[src/rtl/coffee_dispense_sequencer_if.sv]
`default_nettype none
// ============================================================================
// Module      : coffee_dispense_sequencer_if
// Description : Link between the dispense sequencer and the per-ingredient
//               time lookup (drink/ingredient out, seconds back).
// Revision    : 1.0 - initial release
// ============================================================================
interface coffee_dispense_sequencer_if;
    logic [2:0] coffee_type;
    logic [2:0] state;
    logic [2:0] ingredient_time;

    modport master (
        output coffee_type,
        output state,
        input  ingredient_time
    );

    modport slave (
        input  coffee_type,
        input  state,
        output ingredient_time
    );
endinterface
`default_nettype wire

[src/rtl/coffee_dispense_sequencer.sv]
`default_nettype none
// ============================================================================
// Module      : coffee_dispense_sequencer
// Description : Opens one ingredient valve at a time for the number of seconds
//               returned by the time lookup. Optional abort input is enabled
//               by defining COFFEE_ABORT_EN.
// Revision    : 1.0 - initial release
// ============================================================================
module coffee_dispense_sequencer #(
    parameter int CLK_PER_SEC = 50_000_000,
    parameter int PRESC_W     = 26
) (
    input  wire logic                   clk,
    input  wire logic                   rst_n,
    input  wire logic                   start,
    input  wire logic [2:0]             coffee_sel,
`ifdef COFFEE_ABORT_EN
    input  wire logic                   abort,
`endif
    coffee_dispense_sequencer_if.master lookup,
    output logic [4:0]                  valve,
    output logic                        busy,
    output logic                        done,
    output logic [2:0]                  remaining
);

    localparam logic [1:0] c_ST_IDLE = 2'd0;
    localparam logic [1:0] c_ST_LOAD = 2'd1;
    localparam logic [1:0] c_ST_POUR = 2'd2;
    localparam logic [1:0] c_ST_DONE = 2'd3;

    localparam logic [PRESC_W-1:0] c_PRESC_TERM = PRESC_W'(CLK_PER_SEC - 1);
    localparam logic [2:0]         c_LAST_ING   = 3'd4;

    logic [1:0]         r_fsm;
    logic [2:0]         r_coffee_type;
    logic [2:0]         r_state;
    logic [2:0]         r_remaining;
    logic [4:0]         r_valve;
    logic               r_busy;
    logic               r_done;
    logic [PRESC_W-1:0] r_presc;

    logic w_abort;
    logic w_sel_ok;
    logic w_tick;

`ifdef COFFEE_ABORT_EN
    assign w_abort = abort;
`else
    assign w_abort = 1'b0;
`endif

    assign w_sel_ok = (coffee_sel >= 3'd1) && (coffee_sel <= 3'd4);
    assign w_tick   = (r_presc == c_PRESC_TERM);

    always_ff @(posedge clk or negedge rst_n) begin
        if (!rst_n) begin
            r_fsm         <= c_ST_IDLE;
            r_coffee_type <= 3'd0;
            r_state       <= 3'd0;
            r_remaining   <= 3'd0;
            r_valve       <= 5'd0;
            r_busy        <= 1'b0;
            r_done        <= 1'b0;
            r_presc       <= '0;
        end else begin
            r_done <= 1'b0;
            case (r_fsm)
                c_ST_IDLE: begin
                    if (start && w_sel_ok) begin
                        r_coffee_type <= coffee_sel;
                        r_state       <= 3'd0;
                        r_busy        <= 1'b1;
                        r_fsm         <= c_ST_LOAD;
                    end
                end
                c_ST_LOAD: begin
                    if (w_abort) begin
                        r_valve     <= 5'd0;
                        r_remaining <= 3'd0;
                        r_presc     <= '0;
                        r_busy      <= 1'b0;
                        r_state     <= 3'd0;
                        r_fsm       <= c_ST_IDLE;
                    end else begin
                        r_remaining <= lookup.ingredient_time;
                        r_presc     <= '0;
                        if (lookup.ingredient_time != 3'd0) begin
                            r_valve <= 5'b00001 << r_state;
                            r_fsm   <= c_ST_POUR;
                        end else if (r_state == c_LAST_ING) begin
                            r_done <= 1'b1;
                            r_fsm  <= c_ST_DONE;
                        end else begin
                            // Zero-time ingredient: move straight to the next lookup
                            r_state <= r_state + 3'd1;
                        end
                    end
                end
                c_ST_POUR: begin
                    if (w_abort) begin
                        r_valve     <= 5'd0;
                        r_remaining <= 3'd0;
                        r_presc     <= '0;
                        r_busy      <= 1'b0;
                        r_state     <= 3'd0;
                        r_fsm       <= c_ST_IDLE;
                    end else if (w_tick) begin
                        r_presc <= '0;
                        if (r_remaining == 3'd1) begin
                            r_valve     <= 5'd0;
                            r_remaining <= 3'd0;
                            if (r_state == c_LAST_ING) begin
                                r_done <= 1'b1;
                                r_fsm  <= c_ST_DONE;
                            end else begin
                                r_state <= r_state + 3'd1;
                                r_fsm   <= c_ST_LOAD;
                            end
                        end else begin
                            r_remaining <= r_remaining - 3'd1;
                        end
                    end else begin
                        r_presc <= r_presc + 1'b1;
                    end
                end
                c_ST_DONE: begin
                    r_valve <= 5'd0;
                    r_busy  <= 1'b0;
                    r_state <= 3'd0;
                    r_fsm   <= c_ST_IDLE;
                end
                default: begin
                    r_valve <= 5'd0;
                    r_busy  <= 1'b0;
                    r_fsm   <= c_ST_IDLE;
                end
            endcase
        end
    end

    assign lookup.coffee_type = r_coffee_type;
    assign lookup.state       = r_state;
    assign valve              = r_valve;
    assign busy               = r_busy;
    assign done               = r_done;
    assign remaining          = r_remaining;

endmodule
`default_nettype wire

[src/flat_wrapper.sv]
// flat-port wrapper written by rule: the top's interface ports become plain ports
module coffee_dispense_sequencer_flat 
#(
    parameter int CLK_PER_SEC = 50_000_000,
    parameter int PRESC_W     = 26
)
  (clk, rst_n, start, coffee_sel, valve, busy, done, remaining, lookup_coffee_type, lookup_state, lookup_ingredient_time);
  coffee_dispense_sequencer_if lookup_i ();
  input  wire logic clk;
  input  wire logic rst_n;
  input  wire logic start;
  input  wire logic [2:0] coffee_sel;
  output logic [4:0] valve;
  output logic busy;
  output logic done;
  output logic [2:0] remaining;
  output wire logic [$bits(lookup_i.coffee_type)-1:0] lookup_coffee_type;
  output wire logic [$bits(lookup_i.state)-1:0] lookup_state;
  input wire logic [$bits(lookup_i.ingredient_time)-1:0] lookup_ingredient_time;
  assign lookup_coffee_type = lookup_i.coffee_type;
  assign lookup_state = lookup_i.state;
  assign lookup_i.ingredient_time = lookup_ingredient_time;
  coffee_dispense_sequencer #(.CLK_PER_SEC(CLK_PER_SEC), .PRESC_W(PRESC_W)) u_core (.clk(clk), .rst_n(rst_n), .start(start), .coffee_sel(coffee_sel), .lookup(lookup_i), .valve(valve), .busy(busy), .done(done), .remaining(remaining));
endmodule
[config.mk]
export PLATFORM = ihp-sg13g2
export DESIGN_NAME = coffee_dispense_sequencer_flat
export DESIGN_NICKNAME = d
export VERILOG_FILES = /design/src/rtl/coffee_dispense_sequencer_if.sv /design/src/rtl/coffee_dispense_sequencer.sv /design/src/flat_wrapper.sv
export SDC_FILE = /design/constraint.sdc
export NUM_CORES = 1
export LEC_CHECK = 0
export ABC_AREA = 1
export BUFFER_PORTS_ARGS = -buffer_cell sg13g2_buf_2
export CAP_MARGIN = 20
export CORE_UTILIZATION = 45
export CTS_BUF_LIST = sg13g2_buf_8
export CTS_CLUSTER_DIAMETER = 80
export DETAILED_ROUTE_END_ITERATION = 10
export PLACE_DENSITY = 0.67
export SYNTH_ARGS = -nofsm -noshare
export SYNTH_HDL_FRONTEND = slang
export SYNTH_SLANG_ARGS = --single-unit
[constraint.sdc]
create_clock -name clk -period 1.93 [get_ports clk]
set_clock_uncertainty 0.2 [all_clocks]
set_input_delay 0.0965 -clock clk [delete_from_list [all_inputs] [get_ports clk]]
set_output_delay 0.0965 -clock clk [all_outputs]
set_load 0.01 [all_outputs]
* Word-level counts from Yosys, hierarchy flattened
Cells that the tools add are included.
** Word-level totals
- Bits in registers :: 44
- Input bits :: 9
- Output and inout port bits :: 16
- Logic and storage cells :: 69
** Operators by class
- Add/sub/neg operators :: 3
- Order comparisons :: 2
- Equal/unequal tests :: 12
- Shift-type cells :: 1
- Multiplexer cells :: 29
- Bitwise operators :: 1
- Reductions and logical operators :: 13
** Operator list (number)
- $pmux 26 s2 :: 1
- $add 26x1->26 const B :: 1
- $eq 26x26->1 const B :: 1
- $mux 26 :: 1
- $mux 3 :: 7
- $mux 5 :: 3
- $pmux 5 s3 :: 1
- $mux 2 :: 6
- $pmux 3 s4 :: 1
- $reduce_and 4->1 :: 3
- $ne 2x1->1 const B :: 4
- $pmux 2 s4 :: 1
- $pmux 3 s2 :: 1
- $reduce_and 2->1 :: 3
- $reduce_bool 3->1 :: 2
- $mux 1 :: 5
- $shl 1x3->5 const A :: 1
- $eq 2x2->1 const B :: 2
- $pmux 1 s2 :: 2
- $add 3x1->3 const B :: 1
- $eq 3x1->1 const B :: 1
- $eq 3x3->1 const B :: 1
- $ge 3x1->1 const B :: 1
- $le 3x3->1 const B :: 1
- 9 further kinds :: 10

* Depth between registers and ports, before layout
Gate-level depths: netlist of the first run.
- Word-level depth :: 5
- Gate-level depth with buffers :: 12
- Depth with buffers taken out :: 12

* Worst setup path after synthesis of the first run
No wires, ideal clock.
- Path kind :: reg-to-reg
- From :: reg u_core.r_presc[2]
- To :: reg u_core.r_presc[22]
- Setup time :: 121 ps
- Data arrival time :: 1196 ps
- Data required time :: 1609 ps
- Setup slack :: 413 ps
- Stages on the path, launching flop included :: 11
- Buffers on the path :: 0
- Clock period less this slack :: 1517 ps
- Cells stage by stage :: dfrbpq_1 -> nand2_2 -> nor2_2 -> nand3_1 -> nor3_2 -> nand3_1 -> nor4_2 -> inv_1 -> nor2_2 -> a21oi_1 -> nor2_1
** On the way
- Word-level cells in the longest chain between the ends :: 3
- Elaborated cells between the ends (all ways) :: 4
- Those cells by class :: 1 x add/sub; 1 x eq/ne; 2 x mux
** Ends and longest elaborated chain
- start: declaration :: line coffee_dispense_sequencer.sv:42 : logic [PRESC_W-1:0] r_presc;
- start signal: assignment :: line coffee_dispense_sequencer.sv:125 : r_presc <= r_presc + 1'b1;
- $add 26x1->26 / $eq 26x26->1 (equally long branches) :: line coffee_dispense_sequencer.sv:125, coffee_dispense_sequencer.sv:55
- $mux 26 (*) :: line coffee_dispense_sequencer.sv:109 : end else if (w_tick) begin
- $pmux 26 s2 (*) :: line coffee_dispense_sequencer.sv:69 : case (r_fsm)
Every way passes the cells marked *; elsewhere a longest branch is shown, timed or not.
A chain may end at the register's enable or synchronous reset.

* Final worst setup path of the first run
- From :: reg u_core.r_presc[4]
- To :: reg u_core.r_presc[22]
Same word-level chain as after synthesis.

==> results.txt, run 1 <==
----------------------------------------------------
[Layout]
  Final net count ... around 330
  Non-filler instance count after layout ... ~320
  Filler cell count ... 490
  Area overhead of the layout relative to synthesis ... 15.0%
  Commonest cells after routing, fill and taps aside ... nand2_1, dfrbpq_1, inv_1
  Diodes inserted ... 0
  Final Util ... 0.543
  Fraction of final layout cells with drive strength greater than 1 ... 0.130
  Most common cell after layout, fill and taps aside ... nand2_1

[Synth]
  Flop and latch count out of synthesis ... 44
  Top FF cell, synth ... dfrbpq_1
  Share of the yosys chip area belonging to registers ... 0.532
  Gate Count Post-Synth ... between 200 and 300
  Count of yosys warnings during synthesis ... 1
  Mapped cell area ... 0.00405 mm2
  Biggest area contributors in the synthesized netlist ... dfrbpq_1, nand2_1, o21ai_1, nand3_1, inv_1
  Avg Cell Area, Syn ... between 15 and 20 um2
  Share of the synthesized area in the top cell type ... 0.532
  Area leader, netlist ... dfrbpq_1
  Post-synthesis net count ... ~280
  Synth unique cells ... 22

[Setup path]
  Depth of the most critical reg-to-reg path ... 10
  CP Class ... reg2reg
  Worst setup path startpoint ... u_core.r_presc[4]
  Critical path capture point type ... flop
  Worst EP arrival ... ~1.6 ns
  Data required time at the worst endpoint ... between 1.5 and 2 ns
  Capturing point of the worst reg2reg path ... u_core.r_presc[22]
  Launch instance of the worst register-to-register path ... u_core.r_presc[4]
  Critical path startpoint category ... flop
  Reg2reg setup slack ... 0.21 ns
  Crit path capture ... u_core.r_presc[22]
  Largest fanout on the critical path ... 5

[Drt]
  Total Wirelength ... about 7200 um
  Total vias in the final route ... 1,976
  Routed via count divided by cell count ... 6.10
  Average detailed-routed wire length per instance ... ~22 um
  1st-pass router iterations ... 4
  Starting DRC count in detailed routing ... 116
  Number of routed nets with antenna violations ... 0
  Detailed-route DRC error count ... 0

[Min path]
  Hold Crit Start ... lookup_ingredient_time[0]
  Class of the tightest hold or removal check ... in2reg

[Pwr]
  Final Power ... ~1.8 mW
  Peak VDD IR ... 4.68 mV
  Leak pwr ... 265 nW
  Total power divided by cell area ... a little under 400 mW/mm2

[Global route]
  Global-route wire length before repair ... 11,900 um
  Via count of the first global-routing pass ... approximately 2,000
  Antenna violations before repair ... 0
  GRT overflow ... 0
  Maximum number of pins on one net before global-route repair ... 9
  All-layer global routing usage ... 0.0617

[Clocking]
  Total setup buffers inserted after CTS ... 0
  Clock insertion delay at the later pin of the skew report ... 0.17 ns
  Clock root buffer ... buf_8
  Total clock sinks ... 44
  Maximum count of clock buffers along a single path ... 2
  CTS tree ... built
  Clock-pin transition on the worst setup and hold timing paths ... approximately 0.03 ns
  Number of buffers created by CTS ... 9
  Number of H-tree levels ... 3
  Total of cells resized after clock tree synthesis ... 0

[Die]
  Horizontal die dimension ... around 130 um
  Total number of placement rows ... 24
  Die boundary height ... between 100 and 150 um
  Die area ... 0.0169 mm2
  Initial core utilization ... 0.472
  Core outline area ... 0.00858 mm2
  Count of boundary I/O pins ... 25
  Well Taps ... 0

[Place]
  Setup Slack @ Placement ... between 0.2 and 0.25 ns
  Detail Placement HPWL ... around 5500 um
  Number of placed cells counting well taps ... 306
  Final weighted congestion in routability-driven placement ... 0.497
  Buffers added on ports ... 24

[Timing]
  Max Slew Vio Count ... 0
  Final setup TNS ... 0 ns
  Slew margin rel. ... 0.875
  Total count of hold-check failures in the final report ... 0
  Part of the cycle the worst path needs ... 0.893
  Fin crit period ... around 1.7 ns
  Pins over their fanout limit ... 0
  Minimum setup slack in the final design ... a little over 0.2 ns
  Setup repair after global routing missed its margin ... no
  Highest achievable clock rate ... ~0.58 GHz
  Actual slew at the worst max-slew pin ... approximately 0.31 ns
  Final setup viols ... 0

[Job]
  Maximum Capacitance Violations ... 0

[Run status]
  Result of the run ... complete, no violations

----------------------------------------------------
worst min path at each step:
stage / endpoint / slack, ns / depth (start not counted)
2_1_floorplan: u_core.busy / -0.006 / 0
3_3_place_gp: u_core.r_presc[22] / 0.07 / 2
3_5_place_dp: u_core.r_presc[22] / 0.08 / 2
4_1_cts: u_core.remaining[1] / 0.01 / 5
5_1_grt: u_core.remaining[1] / 0.03 / 5
6_report: u_core.remaining[0] / 0.02 / 5
registers in the layout, summed over array words and instances, names as in the netlist:
signal and flops:
u_core.remaining 3, u_core.r_presc 26, u_core.lookup.coffee_type 3, u_core.done 1, u_core.lookup.state 3, u_core.r_fsm 2
u_core.busy 1, u_core.valve 5
power breakdown:
part	switching [mW]	internal [mW]
Sequential	0.000432	1.20
Combinational	0.0184	0.0141
Clock	0.236	0.349
routing by layer:
layer   routed length [um]  GRT usage
Metal5                   0          0
Metal4                 198    0.00165
Metal3                3320      0.102
Metal2                3690      0.149
cells by family after synthesis:
family	Yosys count	synth area share
DFF	44	0.532
AOI/OAI and AO/OA	50	0.117
and+or+nand+nor	132	0.277
buffers and inverters	41	0.0605
muxes	3	0.0134
repair_timing:
item / 4_1_cts / 5_1_grt
hold buffers: 5 / 0
hold endpoints to repair: 8 / 0
endpoints found under the setup margin: 0 / 0
synth_stat cells, types with 3 or more instances:
master and instances:
nand2_1 48, nor4_1 3, nand3_1 24, nor2_2 3
nand2b_1 4, inv_1 38, nand4_1 7, o21ai_1 28
dfrbpq_1 44, a21o_1 5, mux2_1 3, nor3_1 15
a21oi_1 15, nor2_1 22
worst max-delay path: stages (launching register included):
cell	delay, ns
dfrbpq_1	0.20
nand2_1	0.08
nor2_2	0.10
nand3_1	0.13
nor3_2	0.14
nand3_1	0.25
nor4_2	0.22
inv_1	0.08
nor2_2	0.08
a21oi_1	0.07
nor2_1	0.06
layout make-up:
cell class	instances	area, um2	share of cell area
Clock buffer	9	212	0.0456
Multi-Input combinational cell	185	1650	0.354
Inverter	38	207	0.0444
Clock inverter	4	21.8	0.00467
Timing Repair Buffer	44	410	0.0880
Sequential cell	44	2160	0.463
metrics by stage:
stage / hold WS (ns) / instance area [um2]
after CTS: 0.0114 / 4660
after detailed placement: 0.0762 / 4340
after global routing: 0.0276 / 4660
final: 0.0241 / 4660
after floorplan: -0.00649 / 4050
after global placement: 0.0725 / 4340
Note: power is estimated with default switching activity, not from simulation.
==> run 2: changes to the inputs <==
--- a/config.mk
+++ b/config.mk
@@ -11,7 +11,9 @@
 export CORE_UTILIZATION = 45
 export CTS_BUF_LIST = sg13g2_buf_8
 export CTS_CLUSTER_DIAMETER = 80
+export CTS_CLUSTER_SIZE = 5
 export DETAILED_ROUTE_END_ITERATION = 10
+export MAX_ROUTING_LAYER = Metal4
 export PLACE_DENSITY = 0.67
 export SYNTH_ARGS = -nofsm -noshare
 export SYNTH_HDL_FRONTEND = slang
==> run 2 against run 1 <==
Worst setup slack improved by 0.010 ns. Largest power group unchanged. Clock-buffer cell count did not move. Sequential share of layout area unchanged. Highest routed layer unchanged. Total power hardly changed. Clock power hardly changed. Die area stayed put.
==> results.txt, run 2 (synthesis results as in run 1) <==
----------------------------------------------------
[Run status]
  Result of the run ... complete, no violations

[Die]
  Well Taps ... 0 (unchanged)
  Total number of placement rows ... 24 (unchanged)
  Core outline area ... 0.00858 mm2 (unchanged)
  Horizontal die dimension ... 130 um (unchanged)
  Die area ... 0.0169 mm2 (unchanged)
  Count of boundary I/O pins ... 25 (unchanged)
  Die boundary height ... 130 um (unchanged)
  Initial core utilization ... 0.472 (unchanged)

[Timing]
  Max Slew Vio Count ... 0 (unchanged)
  Actual slew at the worst max-slew pin ... 0.305 ns (-0.00735 ns)
  Final setup viols ... 0 (unchanged)
  Total count of hold-check failures in the final report ... 0 (unchanged)
  Part of the cycle the worst path needs ... 0.888 (-0.00543)
  Slew margin rel. ... 0.878 (+0.00293)
  Highest achievable clock rate ... 0.584 GHz (+0.61%)
  Final setup TNS ... 0 ns (unchanged)
  Setup repair after global routing missed its margin ... no
  Fin crit period ... 1.71 ns (-0.0105 ns)
  Hold Worst Slack ... 0.0196 ns (-0.00451 ns)
  Pins over their fanout limit ... 0 (unchanged)

[Layout]
  Non-filler instance count after layout ... 324 (unchanged)
  Flip-flop count of the largest register after layout ... 26 (unchanged)
  Flip-flop and latch area ... 0.00216 mm2 (unchanged)
  Top register by number of flip-flops ... u_core.r_presc
  Multi-input gate area ... 0.00165 mm2 (unchanged)
  Area overhead of the layout relative to synthesis ... 15.0% (unchanged)
  Final net count ... 331 (unchanged)
  Filler cell count ... 490 (unchanged)
  Final Instance Area ... 0.00466 mm2 (unchanged)
  Commonest cells after routing, fill and taps aside ... nand2_1, dfrbpq_1, inv_1
  Diodes inserted ... 0 (unchanged)
  Fraction of final layout cells with drive strength greater than 1 ... 0.130 (unchanged)
  Most common cell after layout, fill and taps aside ... nand2_1

[Place]
  Detail Placement HPWL ... 5530 um (unchanged)
  Number of placed cells counting well taps ... 306 (unchanged)
  Buffers added on ports ... 24 (unchanged)
  Placed cell areas ... 0.00434 mm2 (unchanged)
  Final weighted congestion in routability-driven placement ... 0.616 (+24%)

[Drt]
  Amount of wire on Metal4 after detailed routing ... 183 um (-7.6%)
  Average detailed-routed wire length per instance ... 22.3 um (about the same)
  Metal3 WL ... 3330 um (+0.18%)
  Starting DRC count in detailed routing ... 116 (unchanged)
  Number of routed nets with antenna violations ... 0 (unchanged)
  Total Wirelength ... 7220 um (about the same)
  Wire length on Metal2 ... 3700 um (+0.24%)
  Detailed-route DRC error count ... 0 (unchanged)
  Routed via count divided by cell count ... 6.07 (-0.51%)
  Total vias in the final route ... 1,966 (-0.51%)
  1st-pass router iterations ... 4 (unchanged)

[Setup path]
  Launch instance of the worst register-to-register path ... u_core.r_presc[4]
  Critical path capture point type ... flop
  Capturing point of the worst reg2reg path ... u_core.r_presc[22]
  Data required time at the worst endpoint ... 1.78 ns (about the same)
  Depth of the most critical reg-to-reg path ... 10 (unchanged)
  Largest fanout on the critical path ... 5 (unchanged)
  Critical path startpoint category ... flop
  CP Class ... reg2reg
  Reg2reg setup slack ... 0.22 ns (about the same)
  Worst EP arrival ... 1.56 ns (about the same)

[Global route]
  Global-route wire length before repair ... 12,000 um (+0.13%)
  GRT overflow ... 0 (unchanged)
  Via count of the first global-routing pass ... 2,037 (+1.2%)
  All-layer global routing usage ... 0.0861 (+0.0244)
  Antenna violations before repair ... 0 (unchanged)
  Maximum number of pins on one net before global-route repair ... 9 (unchanged)

[Clocking]
  Clock-pin transition on the worst setup and hold timing paths ... 0.03 ns (about the same)
  Total clock sinks ... 44 (unchanged)
  Maximum count of clock buffers along a single path ... 2 (unchanged)
  Clock root buffer ... buf_8
  Clock insertion delay at the later pin of the skew report ... 0.17 ns (about the same)
  Number of H-tree levels ... 3 (unchanged)
  CTS tree ... built
  Number of buffers created by CTS ... 9 (unchanged)

[Min path]
  Class of the tightest hold or removal check ... in2reg
  Worst hold path cell count ... 5 (unchanged)
  Hold Crit Start ... lookup_ingredient_time[1]
  Hold Crit Endpoint ... u_core.remaining[1]

[Pwr]
  Total power divided by cell area ... 391 mW/mm2 (about the same)
  Leak pwr ... 265 nW (unchanged)
  Peak VDD IR ... 4.68 mV (about the same)

[Job]
  Maximum Capacitance Violations ... 0 (unchanged)

----------------------------------------------------
[run 2: cell counts in the layout (fill, tap and decap cells not counted)]
No cell type changed its count.
[run 2: how the worst max path moves through the flow]
| stage | from | end | cells past startpoint |
|---|---|---|---|
| final | u_core.r_presc[4] | u_core.r_presc[22] | 10 |
| after global routing | u_core.r_presc[4] | u_core.r_presc[22] | 10 |
| after CTS | u_core.r_presc[4] | u_core.r_presc[22] | 10 |
| after detailed placement | u_core.r_presc[2] | u_core.r_presc[22] | 10 |
| after global placement | u_core.r_presc[4] | u_core.r_presc[22] | 10 |
| after floorplan | u_core.r_presc[2] | u_core.r_presc[22] | 10 |
[run 2: layout make-up]
type | instances | share of cell area
multi-input combinational | 185 | 0.354
inverter | 38 | 0.0444
clock inverter | 4 | 0.00467
clock buffer | 9 | 0.0456
timing repair buffer | 44 | 0.0880
sequential | 44 | 0.463
[run 2: repair_timing]
action	4_1_cts	5_1_grt
hold buffers	5	0
hold endpoints to repair	8	0
resized for setup	0	0
setup buffers	0	0
[run 2: metal layers]
metal,share of wire,track usage,vias to the layer above
Metal1,-,-,1043
Metal4,0.025,0.00165,0
Metal5,0,-,-
Metal3,0.46,0.102,35
Metal2,0.51,0.149,888
[run 2: through the flow]
| step | power (mW) | setup slack, ns | utilization |
|---|---|---|---|
| after detailed placement | 1.24 | 0.231 | 0.506 |
| final | 1.82 | 0.217 | 0.543 |
| after global routing | 1.87 | 0.0493 | 0.543 |
| after global placement | 1.24 | 0.261 | 0.506 |
| after CTS | 1.83 | 0.212 | 0.543 |
| after floorplan | 1.22 | 0.413 | - |
[run 2: where the power goes]
group / switching [mW] / internal [mW]
combinational: 0.0184 / 0.0141
sequential: 0.000432 / 1.20
clock: 0.236 / 0.349
[run 2: critical path, cell delays in order, from the launching register on]
cell and delay (ns):
dfrbpq_1 0.20, nand2_1 0.08, nor2_2 0.10, nand3_1 0.13, nor3_2 0.14, nand3_1 0.25
nor4_2 0.22, inv_1 0.08, nor2_2 0.08, a21oi_1 0.07, nor2_1 0.06
==> run 3: changes to the inputs <==
--- a/config.mk
+++ b/config.mk
@@ -8,13 +8,13 @@
 export ABC_AREA = 1
 export BUFFER_PORTS_ARGS = -buffer_cell sg13g2_buf_2
 export CAP_MARGIN = 20
-export CORE_UTILIZATION = 45
+export CORE_UTILIZATION = 58
 export CTS_BUF_LIST = sg13g2_buf_8
 export CTS_CLUSTER_DIAMETER = 80
 export CTS_CLUSTER_SIZE = 5
 export DETAILED_ROUTE_END_ITERATION = 10
 export MAX_ROUTING_LAYER = Metal4
-export PLACE_DENSITY = 0.67
+export PLACE_DENSITY = 0.83
 export SYNTH_ARGS = -nofsm -noshare
 export SYNTH_HDL_FRONTEND = slang
 export SYNTH_SLANG_ARGS = --single-unit
==> run 3 against run 2 <==
Combinational power increased by 7.4%. Critical endpoint unchanged. Largest cell class unchanged. Highest routed layer unchanged. Design area up 1.2%. Sequential share of layout area shrank 0.53 points. Via count up 3.6%. Non-clock buffer count up 5. Hold slack improved by 0.055 ns. Global-route usage up 1.8 points.
==> results.txt, run 3 (synthesis results as in run 1) <==
----------------------------------------------------
[Layout]
  Top register by number of flip-flops ... u_core.r_presc
  Final net count ... 336 (+1.5%)
  Diodes inserted ... 0 (unchanged)
  Most common cell after layout, fill and taps aside ... nand2_1
  Commonest cells after routing, fill and taps aside ... nand2_1, dfrbpq_1, inv_1
  Area overhead of the layout relative to synthesis ... 16.3%
  Non-filler instance count after layout ... 329 (+1.5%)
  Final Instance Area ... 0.00471 mm2 (+1.2%)
  Fraction of final layout cells with drive strength greater than 1 ... 0.128 (-0.00197)
  Flip-flop count of the largest register after layout ... 26 (unchanged)
  Final Util ... 0.715 (+0.172)

[Clocking]
  Clock-pin transition on the worst setup and hold timing paths ... 0.03 ns (about the same)
  Number of buffers created by CTS ... 9 (unchanged)
  Number of H-tree levels ... 3 (unchanged)
  Clock insertion delay at the later pin of the skew report ... 0.17 ns (about the same)
  CTS tree ... built
  Maximum count of clock buffers along a single path ... 2 (unchanged)
  Clock root buffer ... buf_8
  Total clock sinks ... 44 (unchanged)

[Drt]
  Average detailed-routed wire length per instance ... 21.6 um (-3.0%)
  Detailed-route DRC error count ... 0 (unchanged)
  Number of routed nets with antenna violations ... 0 (unchanged)
  Routed via count divided by cell count ... 6.19 (+2.0%)
  Starting DRC count in detailed routing ... 184 (+59%)
  Total Wirelength ... 7110 um (-1.5%)
  Total vias in the final route ... 2,037 (+3.6%)
  1st-pass router iterations ... 4 (unchanged)

[Job]
  Maximum Capacitance Violations ... 0 (unchanged)

[Setup path]
  Worst setup path startpoint ... u_core.r_presc[0]
  Critical path startpoint category ... flop
  Largest fanout on the critical path ... 4 (-1)
  Launch instance of the worst register-to-register path ... u_core.r_presc[0]
  Data required time at the worst endpoint ... 1.78 ns (about the same)
  Critical path capture point type ... flop
  Worst EP arrival ... 1.51 ns (-0.05 ns)
  Reg2reg setup slack ... 0.27 ns (+0.05 ns)
  CP Class ... reg2reg

[Timing]
  Final setup TNS ... 0 ns (unchanged)
  Slew margin rel. ... 0.874 (-0.00390)
  Pins over their fanout limit ... 0 (unchanged)
  Minimum setup slack in the final design ... 0.271 ns (+0.0544 ns)
  Part of the cycle the worst path needs ... 0.859 (-0.0282)
  Actual slew at the worst max-slew pin ... 0.315 ns (+0.00977 ns)
  Highest achievable clock rate ... 0.603 GHz (+3.3%)
  Total count of hold-check failures in the final report ... 0 (unchanged)
  Max Slew Vio Count ... 0 (unchanged)
  Hold Worst Slack ... 0.0746 ns (+0.0550 ns)
  Fin crit period ... 1.66 ns (-0.0544 ns)
  Setup repair after global routing missed its margin ... no
  Final setup viols ... 0 (unchanged)

[Die]
  Horizontal die dimension ... 119 um (-8.7%)
  Count of boundary I/O pins ... 25 (unchanged)
  Die area ... 0.0141 mm2 (-17%)
  Total number of placement rows ... 21 (-13%)
  Die boundary height ... 119 um (-8.7%)
  Initial core utilization ... 0.615 (+0.142)
  Well Taps ... 0 (unchanged)
  Core outline area ... 0.00659 mm2 (-23%)

[Global route]
  Via count of the first global-routing pass ... 2,010 (-1.3%)
  Antenna violations before repair ... 0 (unchanged)
  GRT overflow ... 0 (unchanged)
  Maximum number of pins on one net before global-route repair ... 9 (unchanged)
  Global-route wire length before repair ... 11,800 um (-1.4%)
  All-layer global routing usage ... 0.104 (+0.0175)

[Place]
  Buffers added on ports ... 24 (unchanged)
  Setup Slack @ Placement ... 0.218 ns (-0.0131 ns)
  Detail Placement HPWL ... 5270 um (-4.7%)
  Placed cell areas ... 0.00433 mm2 (-0.21%)
  Number of placed cells counting well taps ... 305 (-0.33%)
  Final weighted congestion in routability-driven placement ... 0.608 (-1.2%)

[Min path]
  Hold Crit Start ... start
  Class of the tightest hold or removal check ... in2reg

[Pwr]
  Leak pwr ... 143 nW (-46%)
  Total power divided by cell area ... 386 mW/mm2 (-1.3%)
  Peak VDD IR ... 3.61 mV (-23%)
  Final Power ... 1.82 mW (-0.15%)

[Run status]
  Result of the run ... complete, no violations

----------------------------------------------------
[run 3: where the power goes]
part | switching [mW] | total, mW | internal [mW]
clock | 0.231 | 0.579 | 0.348
sequential | 0.000600 | 1.21 | 1.20
combinational | 0.0190 | 0.0350 | 0.0160
total | 0.251 | 1.82 | 1.57
[run 3: layer usage]
metal,routed length [um],up-vias,GRT usage
Metal1,-,1049,-
Metal2,3700,908,0.192
Metal3,3050,80,0.114
Metal4,356,0,0.00203
Metal5,0,-,-
[run 3: worst paths after layout]
| path | endpoint | cells after the start |
|---|---|---|
| worst max-delay path | u_core.r_presc[22] | 11 |
| worst min register to register | u_core.valve[1] | 2 |
| max in group asynchronous | u_core.valve[3] | 4 |
| min in group asynchronous | u_core.remaining[0] | 2 |
| worst max register to register | u_core.r_presc[22] | 11 |
| worst min-delay path | u_core.r_fsm[0] | 5 |
[run 3: repair_timing]
action,4_1_cts,5_1_grt
hold buffers,7,0
endpoints found under the hold margin,10,0
gates resized for setup,0,0
setup buffers,0,4
setup endpoints to repair,0,1
[run 3: cell type report]
class	instances	area (um2)
fill	308	1880
timing repair buffer	49	464
inverter	38	207
sequential	44	2160
clock buffer	9	212
multi-input combinational	185	1650
clock inverter	4	21.8
[run 3: critical path, stage by stage, from the launching register on]
cell and delay (ns):
dfrbpq_1 0.22, nand2_2 0.10, nor2b_2 0.06, nand3_1 0.13, nor3_2 0.16, nand3_1 0.11
buf_2 0.11, nor4_2 0.16, inv_1 0.08, nor2_2 0.06, a21oi_1 0.07, nor2_1 0.07
